**src/rtl/adder_arb.sv**
```systemverilog
// adder_arb: two-requester credit-checked arbiter in front of a shared pipelined adder, with per-requester result FIFOs.
// Define ADDER_ARB_FIXED_PRIO_EN for fixed priority (requester 0 wins ties) instead of round-robin.
`ifndef LEN_DATA
`define LEN_DATA 32
`endif
module adder_arb #(
  parameter int ADD_LAT = 2,
  parameter int BUF_DEPTH = 2
) (
  input  logic                 clk,
  input  logic                 rst,
  input  logic                 req0_valid,
  output logic                 req0_ready,
  input  logic [`LEN_DATA-1:0] req0_a,
  input  logic [`LEN_DATA-1:0] req0_b,
  input  logic                 req0_cin,
  input  logic                 req0_sub,
  input  logic                 req1_valid,
  output logic                 req1_ready,
  input  logic [`LEN_DATA-1:0] req1_a,
  input  logic [`LEN_DATA-1:0] req1_b,
  input  logic                 req1_cin,
  input  logic                 req1_sub,
  output logic                 rsp0_valid,
  input  logic                 rsp0_ready,
  output logic [`LEN_DATA-1:0] rsp0_sum,
  output logic                 rsp0_cout,
  output logic                 rsp1_valid,
  input  logic                 rsp1_ready,
  output logic [`LEN_DATA-1:0] rsp1_sum,
  output logic                 rsp1_cout,
  output logic                 add_valid,
  output logic [`LEN_DATA-1:0] add_a,
  output logic [`LEN_DATA-1:0] add_b,
  output logic                 add_cin,
  input  logic [`LEN_DATA-1:0] add_sum,
  input  logic                 add_cout,
  output logic                 busy
);
  localparam int W = `LEN_DATA;
  logic [1:0] rv, rc, rs, rr, elig, g, push, pop, nz;
  logic [W-1:0] ra [2];
  logic [W-1:0] rb [2];
  logic [ADD_LAT-1:0] tv, tid;
  logic [3:0] infl [2];
  logic [2:0] occ [2];
  logic [1:0] wp [2];
  logic [1:0] rp [2];
  logic [W:0] mem [2][4];
  logic gv, sel;
`ifndef ADDER_ARB_FIXED_PRIO_EN
  logic last;
`endif
  function automatic logic [1:0] nx(input logic [1:0] p);
    return p == 2'(BUF_DEPTH - 1) ? 2'd0 : p + 2'd1;
  endfunction
  assign rv = {req1_valid, req0_valid};
  assign rc = {req1_cin, req0_cin};
  assign rs = {req1_sub, req0_sub};
  assign rr = {rsp1_ready, rsp0_ready};
  assign ra = '{req0_a, req1_a};
  assign rb = '{req0_b, req1_b};
  assign infl[0] = 4'($countones(tv & ~tid));
  assign infl[1] = 4'($countones(tv & tid));
  // credit covers both in-flight tags and buffered results, so a FIFO can never overflow
  assign elig[0] = ~rst & rv[0] & (infl[0] + 4'(occ[0]) < 4'(BUF_DEPTH));
  assign elig[1] = ~rst & rv[1] & (infl[1] + 4'(occ[1]) < 4'(BUF_DEPTH));
`ifdef ADDER_ARB_FIXED_PRIO_EN
  assign g[0] = elig[0];
`else
  assign g[0] = elig[0] & (~elig[1] | last);
`endif
  assign g[1] = elig[1] & ~g[0];
  assign gv = |g;
  assign sel = g[1];
  assign req0_ready = g[0];
  assign req1_ready = g[1];
  assign add_valid = gv;
  assign add_a = gv ? ra[sel] : '0;
  assign add_b = gv ? (rs[sel] ? ~rb[sel] : rb[sel]) : '0;
  assign add_cin = gv & (rs[sel] | rc[sel]);
  assign push = {tv[ADD_LAT-1] & tid[ADD_LAT-1], tv[ADD_LAT-1] & ~tid[ADD_LAT-1]};
  assign nz = {occ[1] != 3'd0, occ[0] != 3'd0} & {2{~rst}};
  assign pop = nz & rr;
  assign rsp0_valid = nz[0];
  assign rsp1_valid = nz[1];
  assign {rsp0_cout, rsp0_sum} = mem[0][rp[0]];
  assign {rsp1_cout, rsp1_sum} = mem[1][rp[1]];
  assign busy = ~rst & ((|tv) | (|nz));
  always_ff @(posedge clk) begin
    if (rst) begin
      tv <= '0;
      tid <= '0;
`ifndef ADDER_ARB_FIXED_PRIO_EN
      last <= 1'b1;
`endif
      for (int n = 0; n < 2; n++) begin
        occ[n] <= '0;
        wp[n] <= '0;
        rp[n] <= '0;
      end
    end else begin
      tv <= (tv << 1) | ADD_LAT'(gv);
      tid <= (tid << 1) | ADD_LAT'(g[1]);
`ifndef ADDER_ARB_FIXED_PRIO_EN
      if (gv) last <= g[1];
`endif
      for (int n = 0; n < 2; n++) begin
        if (push[n]) begin
          mem[n][wp[n]] <= {add_cout, add_sum};
          wp[n] <= nx(wp[n]);
        end
        if (pop[n]) rp[n] <= nx(rp[n]);
        occ[n] <= occ[n] + 3'(push[n]) - 3'(pop[n]);
      end
    end
  end
endmodule

```
**config.mk**
```make
export PLATFORM = ihp-sg13g2
export DESIGN_NAME = adder_arb
export DESIGN_NICKNAME = d
export VERILOG_FILES = /design/src/rtl/adder_arb.sv
export SDC_FILE = /design/constraint.sdc
export NUM_CORES = 1
export LEC_CHECK = 0
export BUFFER_PORTS_ARGS = -buffer_cell sg13g2_buf_2
export CAP_MARGIN = 0
export CORE_MARGIN = 20
export CORE_UTILIZATION = 45
export CTS_BUF_LIST = sg13g2_buf_16
export CTS_CLUSTER_SIZE = 6
export DETAILED_ROUTE_END_ITERATION = 6
export PLACE_DENSITY_LB_ADDON = 0.25
export SLEW_MARGIN = 20
export SYNTH_ARGS = -nofsm -noshare
export SYNTH_HDL_FRONTEND = slang
export SYNTH_SLANG_ARGS = --single-unit
```
**constraint.sdc**
```tcl
create_clock -name clk -period 1.21 [get_ports clk]
set_input_delay 0.0605 -clock clk [delete_from_list [all_inputs] [get_ports clk]]
set_output_delay 0.0605 -clock clk [all_outputs]
set_load 0.01 [all_outputs]
```
Yosys cells after proc, flatten, opt, wreduce, memory -nomap -nowiden
Memories as Yosys holds them, arrays and structs flattened.
Index checks and enable logic that the tools add are counted.

word-level totals
  input bits = 171
  output and inout bits = 137
  ROM bits = 0
  bits in latches = 0
  register bits after elaboration = 5
  bits in writable memories = 278
  memories = 4

memories
  name  depth  bits a word  read ports  clocked after memory_dff  write ports  RTL line  RTL
  mem   2      132          2           0                         1            49        logic [W:0] mem [2][4];
  occ   2      3            2           0                         2            46        logic [2:0] occ [2];
  rp    2      2            2           0                         2            48        logic [1:0] rp [2];
  wp    2      2            2           0                         2            47        logic [1:0] wp [2];

operators by class
  equal/unequal tests = 4
  shift-type cells = 0
  reductions and logical operators = 8
  divide/modulo/power cells = 0
  order comparisons = 10
  bitwise operators = 36
  multipliers = 0
  mux-type cells = 53
  add/sub/neg operators = 12

operators by type and width
  cell                                                      count
  two-way mux 132 bit                                       4
  two-way mux 32 bit                                        9
  two-way mux 33 bit                                        6
  binary-select mux 33 bit (select 2 bit)                   2
  demux 33 bit (select 2 bit)                               2
  OR reduction 132 bit                                      1
  inverter 32 bit                                           1
  two-way mux 1 bit                                         20
  two-way mux 2 bit                                         8
  greater-or-equal comparator 3 bit, second input constant  4
  inverter 2 -> 3 bit                                       4
  bitwise AND 1 bit                                         10
  OR 1 bit                                                  9
  adder 2 x 1 -> 2 bit, second input constant               4
  adder 2 x 3 -> 4 bit                                      2
  bitwise AND 2 bit                                         4
  equality test 2 x 1 -> 1 bit, second input constant       4
  < comparator 4 x 2 -> 1 bit, second input constant        2
  adder 3 x 1 -> 3 bit                                      2
  < comparator 3 x 1 -> 1 bit, second input constant        2
  two-way mux 3 bit                                         2
  nonzero test 3 bit                                        2
  OR reduction 2 bit                                        3
  subtractor 3 x 1 -> 3 bit                                 2
  other kinds (8)                                           14

Logic depth before layout (Yosys ltp)
Gate-level depths: netlist of run 1.

  depth in word-level cells = 17
  mapped depth = 10

Least setup slack after synthesis of run 1
OpenSTA, ideal clock, no wires.

  path type = reg-to-reg
  start point = register tid[1]
  end point = memory mem[0][121] (netlist name)
  setup time = 122 ps
  required time = 1088 ps
  period minus slack after synthesis = 1122 ps
  stages on the path, launching flop included = 9
  setup slack = 88 ps
  path buffers = 4
  arrival time = 1000 ps
  cell sequence = dfrbpq_1 > buf_8 > nand2b_2 > buf_8 > nor3_2 > and2_1 > buf_4 > buf_4 > mux2_1

on the way
  word-level cells in the longest chain between the ends = 6
  elaborated cells on any way between the ends = 12
  those cells by class = mux (8); bitwise (3); reduce/logical (1)

RTL lines
  element                                                                                RTL line  RTL
  start: declaration                                                                     44        logic [ADD_LAT-1:0] tv, tid;
  start signal: assignment                                                               104       tid <= (tid << 1) | ADD_LAT'(g[1]);
  bitwise AND 1 bit / inverter 1 bit (equally long branches)                             82        assign push = {tv[ADD_LAT-1] & tid[ADD_LAT-1], tv[ADD_LAT-1] & ~tid[ADD_LAT-1]};
  two-way mux 1 bit / bitwise AND 1 bit (equally long branches)                          109, 82
  two-way mux 1 bit, on equally long branches                                            91, 109
  two-way mux 132 bit (not written as such) / two-way mux 1 bit (equally long branches)  110, 91
  OR reduction 132 bit (no source line) / two-way mux 132 bit (equally long branches)    --
  two-way mux 1 bit (no source line) / two-way mux 132 bit (equally long branches)       --
  end: declaration                                                                       49

Several ways; a longest one is shown, not always the timed one.

Worst setup path after layout of run 1
  start point = register tv[1]
  end point = output add_b[0]

on the way
  word-level cells in the longest chain between the ends = 17
  elaborated cells on any way between the ends = 25
  those cells by class = add/sub (4); order compare (2); mux (7); bitwise (11); reduce/logical (1)

RTL lines
  element                                                RTL line  RTL
  start: declaration                                     44
  start signal: assignment                               103       tv <= (tv << 1) | ADD_LAT'(gv);
  bitwise AND 2 bit                                      64        assign infl[1] = 4'($countones(tv & tid));
  adder 1 x 1 -> 2 bit (not written as such)             64
  adder 2 x 3 -> 4 bit                                   67        assign elig[1] = ~rst & rv[1] & (infl[1] + 4'(occ[1]) < 4'(BUF_DEPTH));
  < comparator 4 x 2 -> 1 bit                            67
  bitwise AND 1 bit                                      67
  inverter 1 bit                                         71        assign g[0] = elig[0] & (~elig[1] | last);
  OR 1 bit                                               71
  bitwise AND 1 bit                                      71
  inverter 1 bit                                         73        assign g[1] = elig[1] & ~g[0];
  bitwise AND 1 bit                                      73
  inverter 1 -> 2 bit (not written as such)              80        assign add_b = gv ? (rs[sel] ? ~rb[sel] : rb[sel]) : '0;
  two-way mux 32 bit (not written as such) (3 in a row)  80
  inverter 32 bit                                        80
  two-way mux 32 bit                                     80
  two-way mux 32 bit *                                   80
  end: declaration                                       34        output logic [`LEN_DATA-1:0] add_b,

Mark *: on every way between the ends. The rest lies on a longest branch, timed or not. The select of a mux whose other input is x is not followed.

==> impl_metrics.ini, run 1 <==
[route]
metal3WireLength_um = 23850
wirelength_um = 54890
dr.pass1.iters = 4
wl_per_cell_um = 30.37
num_vias = 9856
drtIter0Drc = 401
ant_nets = 0
wirelength_metal2_um = 30240
wl_metal4_um = 790
drc = 0
viasPerCell = 5.454

[synth]
ys_seq_elements = 283
syn_area_um2 = 26190
seq_area_frac_synth_pct = 52.94
syn_inst = 1073
avgSynthCellArea_um2 = 24.41
ys_types = 39
yosysWarnings = 1

[global_routing]
track_usage_pct = 8.774
grt.overflow.total = 0
grt_pass1_wl_um = 80630
grt_max_degree = 9
antenna_found_initial = 0
first_global_vias = 10780

[timing]
drv_fanout = 0
whs_ns = 0.04723
fin_worst_skew_ns = 0.006499
finalHoldViolCount = 0
slew_headroom_pct = 90.13
fmax_mhz = 670.4
worst_slack_ns = -0.2817
rsz0062_at_grt = yes
setup_viol = 123
fin_crit_ns = 1.492
final.setup.tns_ns = -18.21
drv_slew = 0
min_period_over_period_pct = 123.3
tightest_slew_ns = 0.2475

[layout]
nets = 1978
final_common_cell = buf_2
diodes = 0
finalNonFillerCells = 1807
drive_gt1_share_pct = 29.55
final_cell_area_um2 = 35730
most-common-layout-cells = 336 x buf_2, 283 x tiehi, 279 x dfrbpq_1, 264 x mux2_1, 79 x buf_16
syn_to_final_growth_pct = 36.42
fin_util_pct = 62.26

[critical_path]
cp_cell_sequence = buf_8 -> nand3_1 -> a21oi_2 -> or3_1 -> nand2_2 -> buf_8 -> buf_16 -> buf_16 -> o21ai_1 -> buf_2
cp.required_ns = 1.15
crit_path_max_fanout = 8
arrival_ns = 1.43
path_buf_inv = 5
path_class = flip-flop to primary output
end_kind = primary output
reg2reg_depth = 17
cpPeakStageDelay_ns = 0.20
cp-start-kind = flip-flop
cpMaxStageDelayCell = dfrbpq_2
cpLargestDelayFamily = buffers and inverters
cp.depth = 10

[hold_path]
min_path_type = input port to flip-flop
whs_path_depth = 2

[die]
taps = 0
fp.dieW_um = 281.2
initial_utilization_pct = 45.64
die_area_um2 = 79100
num_io_pins = 308
std_cell_rows = 63
die_height_um = 281.2
coreArea_um2 = 57380

[place]
place_inst = 1680
gp_congestion = 0.6090
pre_cts_ws_ns = -0.07344
dp_hpwl_um = 42280
place_area_um2 = 31240
port-buffer-count = 307

[clocking]
cts_tree = done
clock_latency_ns = 0.27
clock_sinks = 283
postCtsHoldBufs = 0
cts_buffers = 57
h-tree-depth = 3
path_clk_slew_ns = 0.02
cts_buffer_depth = 3
cts_root_buf = buf_16

[power]
p_total_mw = 28.00
irDropWorstVdd_mv = 9.039
power_density_nw_per_um2 = 783.6
p_leak_nw = 1670

[flow_run]
drv_cap = 0

[run_status]
violations = setup timing
status = finished with violations
==> metal layers <==
layer	GRT usage, %	vias up	part of all wire [%]
Metal1	-	5277	-
Metal3	14.09	121	43
Metal2	21.62	4458	55
Metal5	0	-	0
Metal4	0.2060	0	1.4
==> flip-flops by register name, indices dropped and copies added (netlist names) <==
register  count
mem         264
occ           6
rp            4
wp            4
tid           2
tv            2
last          1
==> power breakdown <==
| part | total, mW | switching, mW | internal, mW |
|---|---|---|---|
| combinational | 3.75 | 1.52 | 2.23 |
| sequential | 14.4 | 0.350 | 14.0 |
| clock | 9.86 | 3.02 | 6.84 |
| total | 28.0 | 4.88 | 23.1 |
==> final cells by class <==
cell class / count / area [µm²]
fill: 2704 / 21650
clock buffer: 57 / 2586
sequential: 283 / 13870
timing repair buffer: 518 / 6461
inverter: 40 / 235.9
tie: 283 / 2054
clock inverter: 2 / 16.33
multi-input combinational: 624 / 10500
==> cell families after synthesis <==
kind of cell	share of synthesized area, %
mux	27.89
xor+xnor	3.991
compound gates	2.931
simple gates	4.967
other cells	0.02771
buf+inv	7.254
flops	52.94
==> synth_stat cells <==
cell type  number  area share (%)
dfrbpq_1      283              53
mux2_1        264              18
o21ai_1        68             2.4
mux4_1         66             9.6
nand3_1        66             2.3
buf_1          57             1.6
inv_1          40            0.83
xnor2_1        40             2.2
xor2_1         32             1.8
buf_8          25             2.3
buf_2          24            0.83
nor2_1         17            0.47
buf_4          13            0.72
a21oi_1        12            0.42
nor3_1          8            0.28
nand2_1         7            0.19
nand2b_1        7            0.24
buf_16          6             1.0
nor2b_1         5            0.17
or2_1           4            0.14
and2_1          3            0.10
nand2_2         3            0.12
nor4_1          3            0.12
and3_1          2           0.097
nand3b_1        2           0.097
nor2_2          2           0.083
or4_1           2            0.11
a21o_1          1           0.048
a21oi_2         1           0.055
a221oi_1        1           0.055
and3_2          1           0.048
and4_1          1           0.055
nand2b_2        1           0.055
nand4_1         1           0.042
nor2b_2         1           0.048
nor3_2          1           0.062
nor4_2          1           0.083
or3_1           1           0.048
tiehi           1           0.028
==> what timing repair did <==
item / 4_1_cts / 5_1_grt
pin swaps: 54 / 26
setup endpoints to repair: 157 / 270
setup buffers: 33 / 37
resized for setup: 69 / 90
==> worst paths after layout <==
check | from | end | slack (ns)
worst max register to register | tid[1] | last | -0.27
worst max-delay path | tv[1] | add_b[0] | -0.28
worst min register to register | mem[0][182] | mem[0][182] | 0.31
worst min-delay path | add_sum[21] | mem[0][252] | 0.05
No activity file was read; power rests on OpenSTA's default activity.
==> inputs of run 2 (changes only) <==
Settings changed: HOLD_SLACK_MARGIN set to 0.06, SLEW_MARGIN 20 to unset.
==> run 2 against run 1 <==
Register-to-register slack barely moved. Combinational power rose by 2%. Critical endpoint is now add_a[23]. Cell count rose by 1.8%. The flow still finishes with violations (setup timing).
==> impl_metrics.ini, run 2 (synthesized netlist as in run 1, its figures left out) <==
[run_status]
status = finished with violations
violations = setup timing

[place]
place_inst = 1680
port-buffer-count = 307
gp_congestion = 0.6090
dp_hpwl_um = 42280

[die]
initial_utilization_pct = 45.64
std_cell_rows = 63
num_io_pins = 308
taps = 0
coreArea_um2 = 57380
fp.dieW_um = 281.2
die_area_um2 = 79100
die_height_um = 281.2

[global_routing]
grt_max_degree = 9
grt_pass1_wl_um = 81340
antenna_found_initial = 0
first_global_vias = 10940
track_usage_pct = 8.825
grt.overflow.total = 0

[route]
wl_per_cell_um = 29.97
drtIter0Drc = 423
dr.pass1.iters = 4
drc = 0
viasPerCell = 5.413
num_vias = 9960
ant_nets = 0
wirelength_um = 55140

[clocking]
clock_latency_ns = 0.27
cts_buffer_depth = 3
h-tree-depth = 3
cts_root_buf = buf_16
cts_buffers = 57
path_clk_slew_ns = 0.02
cts_tree = done
clock_sinks = 283

[timing]
fin_crit_ns = 1.492
rsz0062_at_grt = yes
min_period_over_period_pct = 123.3
drv_slew = 0
finalHoldViolCount = 0
tightest_slew_ns = 0.2473
slew_headroom_pct = 90.14
worst_slack_ns = -0.2816
drv_fanout = 0
fmax_mhz = 670.4
setup_viol = 122
fin_worst_skew_ns = 0.006717

[layout]
final_common_cell = buf_2
most-common-layout-cells = 336 x buf_2, 283 x tiehi, 279 x dfrbpq_1, 264 x mux2_1, 79 x buf_16
finalNonFillerCells = 1840
drive_gt1_share_pct = 29.02
diodes = 0
largest_register_ffs = 264
nets = 2011
syn_to_final_growth_pct = 38.48

[critical_path]
end_kind = primary output
cp-start-kind = flip-flop
cpMaxStageDelayCell = dfrbpq_2
path_class = flip-flop to primary output
crit_path_max_fanout = 6
arrival_ns = 1.43
cp.required_ns = 1.15
cp_cell_sequence = buf_2 -> a21oi_2 -> a21oi_2 -> buf_1 -> nor2_2 -> nand2_2 -> buf_8 -> buf_16 -> o21ai_1 -> buf_2
cpPeakStageDelay_ns = 0.19

[power]
irDropWorstVdd_mv = 9.038
p_leak_nw = 1648
power_density_nw_per_um2 = 774.1
p_total_mw = 28.07

[flow_run]
drv_cap = 0

[hold_path]
min_path_type = input port to flip-flop
==> run 2: cell types whose count changed in the layout (fill, tap and decap cells not counted) <==
cell           before  now
dlygate4sd3_1       0   33
==> run 2: critical path, delay by kind of cell, from the launching register on <==
| family | cells | cell delay, ns |
|---|---|---|
| buffers and inverters | 5 | 0.50 |
| flip-flops | 1 | 0.19 |
| AO/OA/AOI/OAI | 3 | 0.24 |
| AND/OR/NAND/NOR | 2 | 0.24 |
==> run 2: what timing repair did <==
| action | CTS | global route |
|---|---|---|
| pin swaps | 54 | 26 |
| hold buffers | 33 | 0 |
| gates resized for setup | 69 | 90 |
| endpoints found under the hold margin | 262 | 0 |
| endpoints found under the setup margin | 157 | 270 |
| setup buffers | 33 | 37 |
==> run 2: metal layers <==
layer | GRT usage [%] | wire length (µm)
Metal3 | 14.15 | 23950
Metal5 | 0 | 0
Metal2 | 21.77 | 30440
Metal4 | 0.2060 | 748
==> run 2: layout make-up <==
type | count | area [µm²]
repair buffers | 551 | 7000
clock inverters | 2 | 16.33
flip-flops and latches | 283 | 13870
inverters | 40 | 235.9
clock buffers | 57 | 2586
fillers | 2671 | 21120
multi-input cells | 624 | 10500
tie cells | 283 | 2054
==> run 2: final timing paths <==
check | startpoint | to | slack (ns) | cells past startpoint
max | tid[1] | add_a[23] | -0.28 | 10
min | rsp0_ready | occ[0][2] | 0.09 | 4
max reg2reg | tid[1] | last | -0.27 | 17
min reg2reg | mem[0][182] | mem[0][182] | 0.31 | 1
==> run 2: power by group <==
part	switching (mW)	internal (mW)
Combinational	1.53	2.29
Sequential	0.350	14.0
Clock	3.03	6.84
Total	4.90	23.2
==> run 2: through the flow <==
stage                     hold slack (ns)  setup WS [ns]  util, %  TNS (ns)  area, µm²
after floorplan                    0.2171        0.08788        -         0      28240
after global placement             0.2915       0.001566    54.44         0      31240
after detailed placement           0.2975       -0.07344    54.44    -1.525      31240
after CTS                         0.06236        -0.3172    61.23    -19.06      35140
after global routing              0.09277        -0.3823    63.20    -32.34      36270
final                             0.09391        -0.2816    63.20    -18.23      36270
==> inputs of run 3 (changes only) <==
Settings changed: CELL_PAD_IN_SITES_DETAIL_PLACEMENT set to 0, CELL_PAD_IN_SITES_GLOBAL_PLACEMENT set to 1, CORE_ASPECT_RATIO set to 0.7, CORE_UTILIZATION 45 to 42, PLACE_DENSITY set to 0.8, PLACE_DENSITY_LB_ADDON 0.25 to unset.
==> run 3 against run 2 <==
The flow still finishes with violations (setup timing). Clock power is 0.8% higher. Routed wire length is 3.2% higher. Sequential cell count stayed put. Non-clock buffer count is 15 lower. First-iteration DRC count is 15% lower. Final area is 1.1% lower. Hold slack better by 0.099 ns.
==> impl_metrics.ini, run 3 (synthesized netlist as in run 1, its figures left out) <==
[run_status]
status = finished with violations
violations = setup timing

[timing]
rsz0062_at_grt = yes
drv_slew = 0
drv_fanout = 0
setup_viol = 79
fin_crit_ns = 1.512
fin_worst_skew_ns = 0.008928
min_period_over_period_pct = 125.0
tightest_slew_ns = 0.2409
fmax_mhz = 661.3
slew_headroom_pct = 90.39
whs_ns = 0.1925
finalHoldViolCount = 0
final.setup.tns_ns = -16.55
worst_slack_ns = -0.3022

[global_routing]
antenna_found_initial = 0
first_global_vias = 11290
grt.overflow.total = 0
grt_max_degree = 9
grt_pass1_wl_um = 84460
track_usage_pct = 8.658

[route]
drc = 0
wl_metal4_um = 566
drtIter0Drc = 358
viasPerCell = 5.473
num_vias = 9988
top_layer = Metal4
wirelength_um = 56920
ant_nets = 0
wirelength_metal2_um = 29080
wl_per_cell_um = 31.19
metal3WireLength_um = 27270
dr.pass1.iters = 4

[clocking]
cts_buffer_depth = 3
cts_buffers = 57
h-tree-depth = 3
clock_latency_ns = 0.28
clock_sinks = 283
cts_tree = done
path_clk_slew_ns = 0.02
cts_root_buf = buf_16

[layout]
largest_register_ffs = 264
seqCellArea_um2 = 13880
final_common_cell = buf_2
final_cell_area_um2 = 35860
drive_gt1_share_pct = 28.77
syn_to_final_growth_pct = 36.94
nets = 1996
diodes = 0
most-common-layout-cells = 332 x buf_2, 283 x tiehi, 275 x dfrbpq_1, 264 x mux2_1, 72 x buf_16
fill_cells = 2972
multi_input_area_um2 = 10490

[critical_path]
cp_cell_sequence = nand2b_2 -> a21oi_2 -> buf_1 -> or4_1 -> nand2_2 -> buf_8 -> buf_8 -> o21ai_1 -> buf_2
arrival_ns = 1.45
cp.required_ns = 1.15
cpLargestDelayFamily = buffers and inverters
cp-start-kind = flip-flop
crit_path_max_fanout = 8
cpMaxStageDelayCell = dfrbpq_2
end_kind = primary output
path_class = flip-flop to primary output
crit_path_frequent_cell = buf_8
path_buf_inv = 4
cpPeakStageDelay_ns = 0.18

[power]
switching_power_mw = 4.994
clkPwrFrac_pct = 35.4
seq_power_share_pct = 51.2
irDropWorstVdd_mv = 9.247
power_density_nw_per_um2 = 784.4
p_comb_share_pct = 13.4
internal_power_mw = 23.14
p_sw_share_pct = 17.75
p_leak_nw = 1881

[place]
port-buffer-count = 307
dp_hpwl_um = 43400
pre_cts_ws_ns = -0.2020
place_area_um2 = 31390
gp_congestion = 0.6108

[die]
coreArea_um2 = 60840
taps = 0
fp.dieW_um = 338.5
initial_utilization_pct = 43.04
die_area_um2 = 84250
die_height_um = 248.9
std_cell_rows = 54
num_io_pins = 308

[flow_run]
drv_cap = 0

[hold_path]
min_path_type = input port to flip-flop
==> run 3: repair_timing <==
item                       CTS  global route
gates resized for setup     59            60
hold buffers                36             0
hold endpoints to repair   269             0
setup buffers               27            24
pin swaps                   30            42
setup endpoints to repair  257           184
==> run 3: layout make-up <==
type,count,share of cell area [%]
clock inverter,2,0.04553
timing repair buffer,536,18.44
sequential,283,38.70
tie,283,5.727
inverter,40,0.6223
multi-input combinational,624,29.26
clock buffer,57,7.209
==> run 3: routing by layer <==
| metal | GRT usage (%) | vias to the layer above |
|---|---|---|
| Metal1 | - | 5316 |
| Metal2 | 19.56 | 4574 |
| Metal3 | 15.46 | 98 |
| Metal4 | 0 | 0 |
| Metal5 | 0 | - |
==> run 3: power groups by stage <==
stage	registers (mW)	clock network [mW]	logic, mW
after floorplan	14.3	0	2.25
after global placement	14.5	0	3.52
after detailed placement	14.5	0	3.54
after CTS	14.4	10.1	3.76
after global routing	14.5	10.5	4.11
final	14.4	9.95	3.78
==> run 3: metrics by stage <==
step,power [mW],util [%],std cells
2_1_floorplan,16.58,-,1355
3_3_place_gp,17.97,51.58,1681
3_5_place_dp,18.02,51.60,1682
4_1_cts,28.24,57.91,1804
5_1_grt,29.03,58.94,1825
6_report,28.13,58.94,1825
==> run 3: final timing paths <==
kind	startpoint	end	slack, ns	depth (start not counted)
worst max-delay path	tid[1]	add_a[10]	-0.30	9
worst min-delay path	req0_valid	tv[0]	0.19	6
worst max register to register	tv[1]	mem[0][2]	-0.04	7
worst min register to register	mem[0][197]	mem[0][197]	0.31	1
==> run 3: tightest hold or removal path: stages <==
cell,delay [ns]
buf_2,0.07
nand2_2,0.04
nor4_2,0.05
buf_1,0.07
buf_1,0.06
or2_1,0.09
